==> config.mk <==
export PLATFORM = ihp-sg13g2
export DESIGN_NAME = barrel_dmg_ctrl
export DESIGN_NICKNAME = d
export VERILOG_FILES = /design/src/rtl/barrel_dmg_ctrl.sv
export SDC_FILE = /design/constraint.sdc
export NUM_CORES = 1
export LEC_CHECK = 0
export ABC_AREA = 1
export BUFFER_PORTS_ARGS = -buffer_cell sg13g2_buf_2
export CORE_UTILIZATION = 50
export CTS_CLUSTER_SIZE = 8
export DETAILED_ROUTE_END_ITERATION = 10
export GPL_ROUTABILITY_DRIVEN = 0
export PLACE_DENSITY_LB_ADDON = 0.15
export SLEW_MARGIN = 10
export SYNTH_ARGS = -nofsm -noshare
export SYNTH_HDL_FRONTEND = slang
export SYNTH_SLANG_ARGS = --single-unit
export TNS_END_PERCENT = 10
==> constraint.sdc <==
create_clock -name clk -period 2.5 [get_ports clk]
set_input_delay 0.25 -clock clk [delete_from_list [all_inputs] [get_ports clk]]
set_output_delay 0.25 -clock clk [all_outputs]
set_load 0.1 [all_outputs]
==> src/rtl/barrel_dmg_ctrl.sv <==
// Barrel-vs-player collision detector with per-barrel edge hit pulses,
// and the lives / post-hit invulnerability / game-over state machine.
module barrel_dmg_ctrl #(
  parameter int unsigned BARRELS       = 5,
  parameter int unsigned XW            = 11,
  parameter int unsigned YW            = 11,
  parameter int unsigned BARREL_W      = 24,
  parameter int unsigned PLAYER_W      = 40,
  parameter int unsigned Y_OFFSET      = 64,
  parameter int unsigned Y_TOL         = 0,
  parameter int unsigned LIVES         = 3,
  parameter int unsigned INVULN_FRAMES = 60
) (
  input  logic                        clk,
  input  logic                        rst,
  input  logic                        frame_tick,
  input  logic                        game_restart,
  input  logic [BARRELS-1:0]          barrel,
  input  logic [XW-1:0]               xpos_player,
  input  logic [YW-1:0]               ypos_player,
  input  logic [BARRELS-1:0][XW-1:0]  xpos,
  input  logic [BARRELS-1:0][YW-1:0]  ypos,
  output logic [BARRELS-1:0]          hit,
  output logic                        dmg,
  output logic [3:0]                  lives,
  output logic                        invuln,
  output logic                        game_over
);

  localparam int unsigned CW = $clog2(INVULN_FRAMES + 1);
  localparam logic [XW:0] BW_EXT = (XW + 1)'(BARREL_W);
  localparam logic [XW:0] PW_EXT = (XW + 1)'(PLAYER_W);
  localparam logic [YW:0] YOFF_EXT = (YW + 1)'(Y_OFFSET);
  localparam logic [YW:0] YTOL_EXT = (YW + 1)'(Y_TOL);
  localparam logic [3:0] LIVES_INIT = 4'(LIVES);
  localparam logic [CW-1:0] CNT_INIT = CW'(INVULN_FRAMES);
  localparam logic [CW-1:0] CNT_ONE = CW'(1);

  typedef enum logic [1:0] {ALIVE, INVULN, DEAD} state_t;

  state_t             state_q, state_d;
  logic [BARRELS-1:0] ov, ov_q, ov_d, hit_q, hit_d;
  logic [3:0]         lives_q, lives_d;
  logic [CW-1:0]      cnt_q, cnt_d;
  logic               dmg_q, dmg_d, invuln_q, invuln_d, game_over_q, game_over_d;
  logic               new_hit;

  // One extra bit keeps the sums from wrapping at the right/bottom screen edge.
  function automatic logic strike(input logic [XW-1:0] bx, input logic [YW-1:0] by,
                                  input logic [XW-1:0] px, input logic [YW-1:0] py);
    logic [XW:0] bx_e, px_e;
    logic [YW:0] by_e, py_e, dy;
    bx_e = {1'b0, bx};
    px_e = {1'b0, px};
    by_e = {1'b0, by} + YOFF_EXT;
    py_e = {1'b0, py};
    dy = (by_e >= py_e) ? (by_e - py_e) : (py_e - by_e);
    return (bx_e + BW_EXT >= px_e) && (bx_e <= px_e + PW_EXT) && (dy <= YTOL_EXT);
  endfunction

  always_comb begin
    ov = '0;
    for (int i = 0; i < BARRELS; i++) begin
      ov[i] = barrel[i] & strike(xpos[i], ypos[i], xpos_player, ypos_player);
    end
  end

  assign new_hit = |(ov & ~ov_q);

  always_comb begin
    state_d = state_q;
    lives_d = lives_q;
    cnt_d   = cnt_q;
    dmg_d   = 1'b0;
    ov_d    = ov;
    hit_d   = ov & ~ov_q;
    if (game_restart) begin
      state_d = ALIVE;
      lives_d = LIVES_INIT;
      cnt_d   = '0;
      ov_d    = '0;
    end else begin
      case (state_q)
        ALIVE: begin
          if (new_hit) begin
            dmg_d   = 1'b1;
            lives_d = lives_q - 4'd1;
            if (lives_q == 4'd1) begin
              state_d = DEAD;
              cnt_d   = '0;
            end else begin
              state_d = INVULN;
              cnt_d   = CNT_INIT;
            end
          end
        end
        INVULN: begin
          // Strikes during invulnerability still pulse hit but never cost a life.
          if (frame_tick) begin
            if (cnt_q <= CNT_ONE) begin
              state_d = ALIVE;
              cnt_d   = '0;
            end else begin
              cnt_d = cnt_q - CNT_ONE;
            end
          end
        end
        DEAD: begin
          lives_d = 4'd0;
        end
        default: begin
          state_d = ALIVE;
        end
      endcase
    end
    invuln_d    = (state_d == INVULN);
    game_over_d = (state_d == DEAD);
  end

  always_ff @(posedge clk) begin
    if (rst) begin
      state_q     <= ALIVE;
      lives_q     <= LIVES_INIT;
      cnt_q       <= '0;
      ov_q        <= '0;
      hit_q       <= '0;
      dmg_q       <= 1'b0;
      invuln_q    <= 1'b0;
      game_over_q <= 1'b0;
    end else begin
      state_q     <= state_d;
      lives_q     <= lives_d;
      cnt_q       <= cnt_d;
      ov_q        <= ov_d;
      hit_q       <= hit_d;
      dmg_q       <= dmg_d;
      invuln_q    <= invuln_d;
      game_over_q <= game_over_d;
    end
  end

  assign hit       = hit_q;
  assign dmg       = dmg_q;
  assign lives     = lives_q;
  assign invuln    = invuln_q;
  assign game_over = game_over_q;

endmodule

Word-level counts from Yosys, hierarchy flattened
Cells that the tools add are included.
- register bits after elaboration: 25
- bits in writable memories: 0
- logic and storage cells: 104
- latch bits: 0
- memories: 0
- ROM bits: 0
- shift-type cells: 0
- multiply operators: 0
- $add $sub $neg: 23
- multiplexer cells: 19
- $lt $le $gt $ge: 21
- equal/unequal tests: 7
- bitwise gates (word level): 8
- reductions and logical operators: 18
- div/mod/pow operators: 0
- operator list (cell ; number):
    12-bit by 11-bit greater-or-equal comparator with 1-bit output ; 10
    11-bit by 5-bit adder with 12-bit output, second input constant ; 5
    11-bit by 7-bit adder with 12-bit output, second input constant ; 5
    11-bit by 12-bit less-or-equal comparator with 1-bit output ; 5
    12-bit by 1-bit less-or-equal comparator with 1-bit output, second input constant ; 5
    12-bit 2-to-1 mux ; 5
    11-bit by 12-bit subtractor with 12-bit output ; 5
    12-bit by 11-bit subtractor with 12-bit output ; 5
    6-bit 2-to-1 mux ; 4
    11-bit by 6-bit adder with 12-bit output, second input constant ; 1
    6-bit case mux with 2 select lines ; 1
    1-bit logical AND ; 10
    2-bit 2-to-1 mux ; 5
    4-bit case mux with 2 select lines ; 1
    6-bit by 1-bit less-or-equal comparator with 1-bit output, second input constant ; 1
    2-bit case mux with 3 select lines ; 1
    6-bit by 1-bit subtractor with 6-bit output, second input constant ; 1
    1-bit bitwise AND ; 5
    5-bit bitwise AND ; 1
    5-bit NOT ; 1
    5-bit OR reduction ; 1
    2-bit by 1-bit equality test with 1-bit output, second input constant ; 2
    2-bit equality test, second input constant ; 2
    4-bit by 1-bit equality test with 1-bit output, second input constant ; 1
    other kinds (11) ; 13

Logic depth before layout (Yosys ltp)
Gate-level depths: netlist of the first run.
- depth in word-level cells: 12
- mapped depth: 25
- mapped depth without buffers: 24

Worst setup path after synthesis of the first run
No wires, ideal clock.
- kind: input to register
- start point: input port xpos_player[4]
- end point: register cnt_q[3]
- setup slack: 0.678 ns
- arrival time: 1.702 ns
- required time: 2.381 ns
- cell stages on the path: 23
- path buffers: 2
- cell sequence: buf_8 > nand2_2 > nand2_2 > nand3_1 > buf_4 > nor2_2 > nand2_2 > nand2_2 > nand2_2 > nand2_1 > nand2_1 > nor2_2 > nand2_1 > nand2_1 > nand2_2 > nand3_1 > nand3_1 > nor2_2 > nand2_2 > nand2_2 > nand2_2 > nand2_2 > nor2b_2
- cells in the longest elaborated chain, start to end: 9
- elaborated cells between the ends (all ways): 30
- ends and longest elaborated chain (element ; line ; RTL):
    start, declared ; 19 ; input logic [XW-1:0] xpos_player,
    11-bit by 6-bit adder with 12-bit output ; 58 ; return (bx_e + BW_EXT >= px_e) && (bx_e <= px_e + PW_EXT) && (dy <= YTOL_EXT);
    11-bit by 12-bit less-or-equal comparator with 1-bit output ; 58 ;
    1-bit logical AND (2 in a row) ; 58 ;
    1-bit bitwise AND ; 64 ; ov[i] = barrel[i] & strike(xpos[i], ypos[i], xpos_player, ypos_player);
    5-bit bitwise AND * ; 68 ; assign new_hit = |(ov & ~ov_q);
    5-bit OR reduction * ; 68 ;
    2-bit inequality test (no source line) * ; n/a ;
    3-bit AND reduction (no source line) * ; n/a ;
    end signal, assigned ; 133 ; cnt_q <= cnt_d;
    end, declared ; 44 ; logic [CW-1:0] cnt_q, cnt_d;
Every way passes the cells marked *; elsewhere a longest branch is shown, timed or not.
A chain may end at the register's enable or synchronous reset.

Final worst setup path of the first run
- start point: input port xpos_player[4]
- end point: register cnt_q[1]
The elaborated chain is that of the path after synthesis.

==> results by group, run 1 <==
Run status
  • Outcome: finished, final reports clean

Critical path
  • Required time of the critical path: 2.57 ns
  • Crit Reg-Reg Endpoint: cnt_q[4]$_SDFFE_PP0P_
  • RR Startpoint: lives[0]$_SDFFE_PP1P_
  • Critical Path Start Type: primary input
  • Kind of critical path: primary input to register
  • Arr. time, crit path: 2.21 ns
  • Crit-path max FO: 8
  • CP Capture Type: register
  • FF-to-FF setup slack: 1.38 ns
  • Worst reg2reg path depth: 7

Pwr
  • Flop pwr share: 40.9%
  • PD cells: 110 nW/um2
  • Comb power frac: 46.1%
  • Switching share of power: roughly 34%
  • Cell Int Power: around 800 uW
  • Peak supply drop: 1.46 mV
  • Sw Pwr: 406 uW
  • Clock share of power: 13.0%
  • Leakage: roughly 0.5 uW
  • Tot Pwr: between 1000 and 1500 uW

Clocking
  • Skew-Pair Late Insertion Delay: about 0.19 ns
  • Hold buffers post-CTS: 0
  • H-tree depth: 2
  • Clock transition at path regs: ~0.050 ns
  • Post_cts resized: 0
  • TritonCTS Buffers: 5
  • CTS tree: built
  • Postcts setup bufs: 0
  • CTS Buffer Depth: 2
  • Sink Count: 23
  • Root Driver: buf_4

Floorplanning
  • Core area: around 19,000 um2
  • Initial Util: about half
  • Die H: 173 um
  • Die X: around 170 um
  • I/O pin count: 153
  • Die Area: about 30,000 um2
  • Tap Cells: 0
  • FP Rows: 36

Yosys
  • Yosys cell types: 31
  • Area share of the leading cell type in the synthesized netlist: approximately 17%
  • YS warnings: 1
  • Mapped Cells: 1,011
  • Syn Std Cell Area: 9490 um2
  • Seq/Total Area, Yosys: a little under an eighth
  • Largest cells by area after synthesis: nand2_1 17%, dfrbpq_1 12%, nor2_1 11%
  • Largest area contributor in the netlist: nand2_1
  • #FFs+latches synth: 23
  • Syn_area_per_cell: about 9.4 um2

Timing
  • Fin worst setup slack: 0.358 ns
  • Setup_tns: 0 ns
  • Clk_skew: about 0.0065 ns
  • Tmin final: about 2.1 ns
  • Final setup viols: 0
  • Fin crit share: a little under nine tenths
  • Least-Margin Pin Slew: 0.350 ns
  • Pins over their fanout limit: 0
  • Fmax: between 0.4 and 0.5 GHz
  • RSZ-0062 raised after global routing: false
  • Max Slew Vio Count: 0
  • Slew HR: around 86%
  • WHS: 0.235 ns
  • Final Hold Vio Count: 0

Global routing
  • Grt ovf: 0
  • Pin count of the biggest net entering global routing: 9
  • All-Layer GR Usage: 10.4%
  • First-pass GRT wire length: between 30,000 and 40,000 um
  • Vias in the first global route: about 6,500
  • Initial antenna violation count: 0

Min path
  • Worst hold path type: primary input to register
  • Hold path endpoint: hit[0]$_SDFF_PP0_
  • Hold Crit Start: rst
  • Hold Path Stages: 2

Route
  • Detailed Route Iter0 Violations: between 300 and 400
  • Drt first pass iters: 4
  • DRC viols: 0
  • Vias after detailed routing: around 6,600
  • Post-DRT Antenna Nets: 0
  • Post-Route WL: 23,100 um
  • Wirelength per Cell: 19.7 um
  • Vias per inst: 5.58

Cells and area
  • Synth-to-layout area growth: 15.2%
  • N_diodes: 0
  • Nets: about 1,300
  • Layout cell share with drive strength beyond 1: between 10% and 20%
  • Final core utilization: about three fifths

Placement
  • HPWL Detailed: between 20,000 and 25,000 um
  • DP Worst Slack: around 0.22 ns
  • I/O Buffers: roughly 150

Job
  • Max-cap violations: 0
[power groups by stage]
| stage | clock, uW | sequential [uW] | combinational, uW |
|---|---|---|---|
| 3_5_place_dp | 0 | 498 | 545 |
| 6_report | 156 | 492 | 554 |
| 3_3_place_gp | 0 | 498 | 540 |
| 5_1_grt | 175 | 491 | 623 |
| 4_1_cts | 162 | 491 | 547 |
| 2_1_floorplan | 0 | 498 | 379 |
[logic make-up (layout without fill, tap and decap cells)]
kind of cell	count (synthesis)	after routing	synth area share, %
buf+inv	183	325	11.8
simple gates	615	615	54.1
compound gates	130	130	13.0
xor+xnor	59	59	9.03
flops	23	23	11.9
other cells	1	23	0.0765
[critical path, cell delays in order]
cell,delay [ns]
buf_2,0.10
nand2_2,0.09
nand2_2,0.08
nand4_1,0.20
nand2_1,0.24
xnor2_1,0.14
nand3_1,0.11
nor2b_2,0.08
nand2_1,0.07
nand2_1,0.04
nand2_1,0.08
nand3_1,0.07
nand2_1,0.05
nor2b_1,0.09
nand4_1,0.30
nand3_1,0.10
nand2_1,0.07
nor2_1,0.05
[worst max-delay path by stage]
stage | to | slack, ns | depth (start not counted) | startpoint
after global placement | cnt_q[2]$_SDFFE_PP0P_ | 0.29 | 21 | xpos_player[4]
after detailed placement | cnt_q[0]$_SDFFE_PP0P_ | 0.22 | 18 | xpos_player[4]
after floorplan | cnt_q[3]$_SDFFE_PP0P_ | 0.68 | 23 | xpos_player[4]
after global routing | cnt_q[1]$_SDFFE_PP0P_ | 0.16 | 21 | xpos_player[4]
after CTS | cnt_q[0]$_SDFFE_PP0P_ | 0.42 | 18 | xpos_player[4]
final | cnt_q[1]$_SDFFE_PP0P_ | 0.36 | 18 | xpos_player[4]
[cells in the final DEF, fill, tap and decap left out, drive strengths merged]
cell / count
a21o: 4
a21oi: 66
a221oi: 2
a22oi: 18
and2: 4
and3: 5
buf: 171
dfrbpq: 23
inv: 154
nand2: 238
nand2b: 31
nand3: 76
nand3b: 7
nand4: 21
nor2: 147
nor2b: 40
nor3: 28
nor4: 18
o21ai: 40
tiehi: 23
xnor2: 48
xor2: 11
[per-layer routing]
metal	track usage, %	wire, um	vias up
Metal5	0	0	-
Metal1	-	-	3551
Metal3	16.7	10400	146
Metal2	26.0	12000	2860
Metal4	0	755	0
[layout make-up]
type / count / area, um2
tie cells: 23 / 167
repair buffers: 166 / 1480
fillers: 1246 / 7750
inverters: 153 / 844
clock buffers: 5 / 72.6
clock inverters: 1 / 5.44
multi-input cells: 804 / 7230
flip-flops and latches: 23 / 1130
[through the flow]
stage | instances | instance area, um2
2_1_floorplan | 1033 | 9650
3_3_place_gp | 1169 | 10800
3_5_place_dp | 1169 | 10800
4_1_cts | 1175 | 10900
5_1_grt | 1175 | 10900
6_report | 1175 | 10900
[state kept, by name, summed over array words and instances, names as in the netlist]
signal,cells
cnt_q,6
hit,5
ov_q,5
lives,4
dmg,1
invuln,1
state_q,1
[Yosys cell counts, drive strengths merged]
| cell | n |
|---|---|
| nand2 | 238 |
| inv | 153 |
| nor2 | 147 |
| nand3 | 76 |
| a21oi | 66 |
| xnor2 | 48 |
| nor2b | 40 |
| o21ai | 40 |
| nand2b | 31 |
| buf | 30 |
| nor3 | 28 |
| dfrbpq | 23 |
| nand4 | 21 |
| a22oi | 18 |
| nor4 | 18 |
| xor2 | 11 |
| nand3b | 7 |
| and3 | 5 |
| a21o | 4 |
| and2 | 4 |
| a221oi | 2 |
| tiehi | 1 |
(Power assumes the default switching activity.)
==> run 2, diff against run 1 <==
--- a/config.mk
+++ b/config.mk
@@ -10,2 +10,3 @@
 export CORE_UTILIZATION = 50
+export CTS_BUF_LIST = sg13g2_buf_16
 export CTS_CLUSTER_SIZE = 8
--- a/constraint.sdc
+++ b/constraint.sdc
@@ -3,2 +3,2 @@
 set_output_delay 0.25 -clock clk [all_outputs]
-set_load 0.1 [all_outputs]
+set_load 0.01 [all_outputs]
==> run 2 against run 1 <==
  * Final cell count is the same
  * Clock-buffer cell count stayed put
  * Global-route usage rose by 0.054 points
  * Design area rose by 1.4%
  * Core utilization up 0.83 points
  * Clock power grew to 2.6 times the previous value
  * Sequential share of layout area decreased by 0.14 points
  * Power rose by 21%
  * Critical path type unchanged
  * Largest cell class unchanged
  * Largest power group unchanged
==> results by group, run 2 (same netlist as run 1, synthesis figures left out) <==
Cells and area
  • Seq. cell area: 1130 um2 (unchanged)
  • Commonest non-fill, non-tap cell in the layout: nand2_1
  • Multi-input logic area: 7230 um2 (unchanged)
  • Fillcell total: 1,226 (-1.6%)
  • Most frequent cells in the layout: 217 x nand2_1, 152 x buf_2, 148 x inv_1
  • Max reg flops: 6 (unchanged)
  • Nets: 1,317 (unchanged)
  • Layout cell share with drive strength beyond 1: 16.9% (unchanged)
  • Largest register by flop count: cnt_q
  • Synth-to-layout area growth: 16.8%
  • N_diodes: 0 (unchanged)

Global routing
  • Initial antenna violation count: 0 (unchanged)
  • Grt ovf: 0 (unchanged)
  • First-pass GRT wire length: 37,100 um (+0.37%)
  • Vias in the first global route: 6,533 (-0.031%)
  • Pin count of the biggest net entering global routing: 9 (unchanged)
  • All-Layer GR Usage: 10.5% (+0.054 points)

Placement
  • HPWL Detailed: 20,700 um (unchanged)
  • I/O Buffers: 152 (unchanged)

Timing
  • Max Slew Vio Count: 0 (unchanged)
  • Clk_skew: 0.00154 ns (-0.00493 ns)
  • Pins over their fanout limit: 0 (unchanged)
  • Setup_tns: 0 ns (unchanged)
  • Slew HR: 86.4% (+0.34 points)
  • Fmax: 0.454 GHz (-2.8%)
  • Tmin final: 2.20 ns (+0.0619 ns)
  • RSZ-0062 raised after global routing: false
  • WHS: 0.293 ns (+0.0578 ns)
  • Final Hold Vio Count: 0 (unchanged)
  • Fin crit share: 88.2% (+2.5 points)
  • Least-Margin Pin Slew: 0.341 ns (-0.00842 ns)
  • Final setup viols: 0 (unchanged)

Clocking
  • Hold buffers post-CTS: 0 (unchanged)
  • Clock transition at path regs: 0.02 ns (-0.03 ns)
  • Root Driver: buf_16
  • Post_cts resized: 0 (unchanged)
  • Skew-Pair Late Insertion Delay: 0.13 ns (-0.06 ns)
  • Postcts setup bufs: 0 (unchanged)
  • Sink Count: 23 (unchanged)
  • CTS tree: built
  • H-tree depth: 2 (unchanged)
  • TritonCTS Buffers: 5 (unchanged)
  • CTS Buffer Depth: 2 (unchanged)

Job
  • Max-cap violations: 0 (unchanged)

Floorplanning
  • FP Rows: 36 (unchanged)
  • Core area: 18,700 um2 (unchanged)
  • Tap Cells: 0 (unchanged)
  • Die H: 173 um (unchanged)
  • I/O pin count: 153 (unchanged)
  • Initial Util: 50.8% (unchanged)
  • Die Area: 29,800 um2 (unchanged)
  • Die X: 173 um (unchanged)

Route
  • Wirelength per Cell: 19.7 um (+0.40%)
  • Post-Route WL: 23,200 um (+0.40%)
  • WL Metal2: 12,100 um (+1.3%)
  • Metal3 WL: 10,400 um (about the same)
  • Vias per inst: 5.57 (-0.27%)
  • Post-DRT Antenna Nets: 0 (unchanged)
  • Drt first pass iters: 4 (unchanged)
  • Vias after detailed routing: 6,539 (-0.27%)
  • DRC viols: 0 (unchanged)
  • Detailed Route Iter0 Violations: 350 (+2.6%)
  • Metal4 routed WL: 685 um (-9.3%)

Critical path
  • Critical path startpoint: xpos_player[4]
  • RR Startpoint: lives[0]$_SDFFE_PP1P_
  • Critical Path Start Type: primary input
  • Kind of critical path: primary input to register
  • Arr. time, crit path: 2.22 ns (about the same)
  • CP Capture Type: register
  • Required time of the critical path: 2.51 ns (-0.06 ns)
  • Crit-path max FO: 8 (unchanged)

Min path
  • Hold Crit Start: ov_q[2]$_SDFF_PP0_
  • Worst hold path type: register to register

Run status
  • Outcome: finished, final reports clean

Pwr
  • Leakage: 0.499 uW (-0.53%)
  • Peak supply drop: 1.98 mV (+35%)
  • PD cells: 131 nW/um2 (+19%)
## run 2: routing by layer
layer	track usage [%]	share of wire, %	up-vias
Metal5	0	0	-
Metal2	26.3	52	2854
Metal1	-	-	3553
Metal3	16.7	45	132
Metal4	0	3.0	0
## run 2: final cells by class
class | count | share of cell area (%)
multi-input combinational | 804 | 65.3
timing repair buffer | 166 | 13.4
sequential | 23 | 10.2
tie | 23 | 1.51
clock inverter | 1 | 0.0491
inverter | 153 | 7.61
clock buffer | 5 | 2.05
## run 2: worst paths after layout
kind	endpoint	slack (ns)	cells after the start
worst max-delay path	cnt_q[2]$_SDFFE_PP0P_	0.30	18
worst min-delay path	hit[2]$_SDFF_PP0_	0.29	1
worst max register to register	cnt_q[2]$_SDFFE_PP0P_	1.36	7
worst min register to register	hit[2]$_SDFF_PP0_	0.29	1
## run 2: stage by stage
step | worst slack (ns) | instance area [um2] | power, uW | instances | util, %
finish | 0.296 | 11100 | 1450 | 1175 | 59.3
floorplan | 0.683 | 9650 | 877 | 1033 | -
global placement | 0.289 | 10800 | 1040 | 1169 | 58.1
global route | 0.0870 | 11100 | 1540 | 1175 | 59.3
CTS | 0.356 | 11100 | 1450 | 1175 | 59.3
detailed placement | 0.225 | 10800 | 1040 | 1169 | 58.1
## run 2: worst max-delay path: stages
cell	delay, ns
buf_2	0.10
nand2_2	0.09
nand2_2	0.08
nand4_1	0.20
nand2_1	0.24
xnor2_1	0.13
nand3_1	0.11
nor2b_2	0.08
nand2_1	0.07
nand2_1	0.04
nand2_1	0.08
nand3_1	0.07
nand2_1	0.05
nor2b_1	0.09
nand4_1	0.32
nand3_1	0.11
nand2_1	0.07
nor2_1	0.05
## run 2: power breakdown
part	switching, uW	internal, uW
Sequential	0.0911	495
Clock	113	292
Combinational	325	228
Total	437	1020
==> run 3, diff against run 2 <==
Settings changed: CORE_MARGIN from default to 20.
==> run 3 against run 2 <==
  * Via count is 0.99% lower
  * Sequential power hardly changed
  * Largest power group unchanged
  * Register-to-register slack improved by 0.08 ns
  * Clock skew barely moved
  * Combinational power up 2%
  * Design area about the same
  * Hold slack better by 0.0021 ns
  * Global-route usage about the same
==> results by group, run 3 (same netlist as run 1, synthesis figures left out) <==
Run status
  • Outcome: finished, final reports clean

Cells and area
  • Layout cell share with drive strength beyond 1: 16.9% (about the same)
  • Most frequent cells in the layout: 217 x nand2_1, 152 x buf_2, 148 x inv_1
  • Nets: 1,316 (-0.076%)
  • Synth-to-layout area growth: 16.7% (about the same)
  • Max reg flops: 6 (unchanged)
  • Commonest non-fill, non-tap cell in the layout: nand2_1
  • Fillcell total: 1,171 (-4.5%)
  • Multi-input logic area: 7230 um2 (unchanged)
  • Seq. cell area: 1130 um2 (unchanged)
  • Largest register by flop count: cnt_q
  • Non-filler instance count after layout: 1,174 (-0.085%)
  • N_diodes: 0 (unchanged)

Critical path
  • Required time of the critical path: 2.51 ns (about the same)
  • Kind of critical path: primary input to register
  • Worst reg2reg path depth: 8 (+1)
  • Most frequent CP cell: nand2_2
  • Arr. time, crit path: 2.16 ns (-0.06 ns)
  • CP Cell Sequence: buf_2 > nand2_2 > nand2_2 > nand3_1 > buf_1 > nand2_2 > nand2_1 > nand3_1 > nor2_1 > nand2_1 > nand2_1 > nand2_1 > nand2_1 > nand2_1 > nand3_1 > nand3_1 > nor2_2 > nand2_2 > nand2_2 > nand2_2 > nand2_2 > nor2b_2
  • Critical Path Start Type: primary input
  • Largest stage delay, worst path: 0.15 ns (-0.17 ns)
  • FF-to-FF setup slack: 1.44 ns (+0.08 ns)
  • Slowest cell on crit path: buf_1
  • Crit-path max FO: 8 (unchanged)
  • CP Capture Type: register

Route
  • Vias per inst: 5.51 (-0.91%)
  • Drt first pass iters: 5 (+1)
  • Metal4 routed WL: 674 um (-1.6%)
  • Detailed Route Iter0 Violations: 282 (-19%)
  • Metal3 WL: 12,500 um (+21%)
  • Post-Route WL: 24,600 um (+6.2%)
  • DRC viols: 0 (unchanged)
  • Vias after detailed routing: 6,474 (-0.99%)
  • WL Metal2: 11,400 um (-5.7%)
  • Post-DRT Antenna Nets: 0 (unchanged)
  • Wirelength per Cell: 21.0 um (+6.3%)

Placement
  • DP Worst Slack: 0.230 ns (+0.00462 ns)
  • # placed instances: 1,168 (-0.086%)
  • I/O Buffers: 152 (unchanged)
  • HPWL Detailed: 21,900 um (+6.0%)

Timing
  • RSZ-0062 raised after global routing: false
  • Final Hold Vio Count: 0 (unchanged)
  • Max Slew Vio Count: 0 (unchanged)
  • Final setup viols: 0 (unchanged)
  • WHS: 0.295 ns (+0.00215 ns)
  • Setup_tns: 0 ns (unchanged)
  • Fin worst setup slack: 0.351 ns (+0.0547 ns)
  • Tmin final: 2.15 ns (-0.0547 ns)
  • Pins over their fanout limit: 0 (unchanged)
  • Fin crit share: 86.0% (-2.2 points)
  • Fmax: 0.465 GHz (+2.5%)
  • Slew HR: 89.1% (+2.7 points)
  • Least-Margin Pin Slew: 0.273 ns (-0.0685 ns)
  • Clk_skew: 0.00140 ns (-0.000136 ns)

Floorplanning
  • FP Rows: 35 (-2.8%)
  • I/O pin count: 153 (unchanged)
  • Initial Util: 52.2% (+1.5 points)
  • Core area: 18,200 um2 (-2.8%)
  • Die H: 178 um (+2.9%)
  • Die X: 178 um (+2.9%)
  • Die Area: 31,600 um2 (+5.9%)
  • Tap Cells: 0 (unchanged)

Clocking
  • Root Driver: buf_16
  • Post_cts resized: 0 (unchanged)
  • Sink Count: 23 (unchanged)
  • CTS tree: built
  • Postcts setup bufs: 0 (unchanged)
  • Hold buffers post-CTS: 0 (unchanged)
  • TritonCTS Buffers: 5 (unchanged)
  • Skew-Pair Late Insertion Delay: 0.13 ns (about the same)
  • Clock transition at path regs: 0.02 ns (about the same)
  • H-tree depth: 2 (unchanged)
  • CTS Buffer Depth: 2 (unchanged)

Global routing
  • Vias in the first global route: 6,775 (+3.7%)
  • Pin count of the biggest net entering global routing: 9 (unchanged)
  • First-pass GRT wire length: 39,200 um (+5.6%)
  • Grt ovf: 0 (unchanged)
  • Initial antenna violation count: 0 (unchanged)
  • All-Layer GR Usage: 10.5% (+0.035 points)

Pwr
  • Cell Int Power: 1010 uW (about the same)
  • PD cells: 132 nW/um2 (+0.28%)
  • Leakage: 0.467 uW (-6.5%)
  • Sw Pwr: 441 uW (+0.78%)
  • Flop pwr share: 34.0% (about the same)
  • Comb power frac: 38.6% (+0.5 points)
  • Tot Pwr: 1460 uW (+0.22%)
  • Clock share of power: 27.4% (-0.5 points)
  • Peak supply drop: 13.5 mV (+580%)
  • Switching share of power: 30.3% (+0.17 points)

Job
  • Max-cap violations: 0 (unchanged)

Min path
  • Hold Path Stages: 2 (+1)
  • Worst hold path type: primary input to register
run 3: cell count changes in the layout (fill, tap and decap cells not counted), sizes merged:
cell  change
buf       -1
run 3: path summary, 6_finish.rpt:
path | end | start
worst max-delay path | cnt_q[3]$_SDFFE_PP0P_ | xpos_player[4]
worst max register to register | cnt_q[4]$_SDFFE_PP0P_ | cnt_q[0]$_SDFFE_PP0P_
worst min-delay path | hit[1]$_SDFF_PP0_ | rst
worst min register to register | hit[2]$_SDFF_PP0_ | ov_q[2]$_SDFF_PP0_
run 3: critical path: cells and delay by family:
family	cells	cell delay [ns]
and+or+nand+nor	20	1.67
buffers and inverters	2	0.26
run 3: layout make-up:
cell class              count  area share, %
repair buffers            165           13.3
inverters                 153           7.62
clock inverters             1         0.0492
multi-input cells         804           65.3
flip-flops and latches     23           10.2
clock buffers               5           2.05
tie cells                  23           1.51
run 3: power groups by stage:
stage / clock network (uW) / logic [uW] / registers, uW
floorplan: 0 / 379 / 498
global placement: 0 / 545 / 498
detailed placement: 0 / 550 / 498
CTS: 406 / 552 / 495
global route: 421 / 630 / 495
finish: 399 / 562 / 495
run 3: per-layer routing:
layer	track usage, %	vias to the layer above	part of all wire (%)
Metal1	-	3537	-
Metal5	0	-	0
Metal4	0.0866	0	2.7
Metal3	19.7	115	51
Metal2	22.6	2822	46
run 3: per-stage QoR:
step                instance area [um2]  utilization, %
finish                            11100            61.0
global route                      11100            61.0
CTS                               11100            61.0
detailed placement                10800            59.7
global placement                  10800            59.7
floorplan                          9650               -
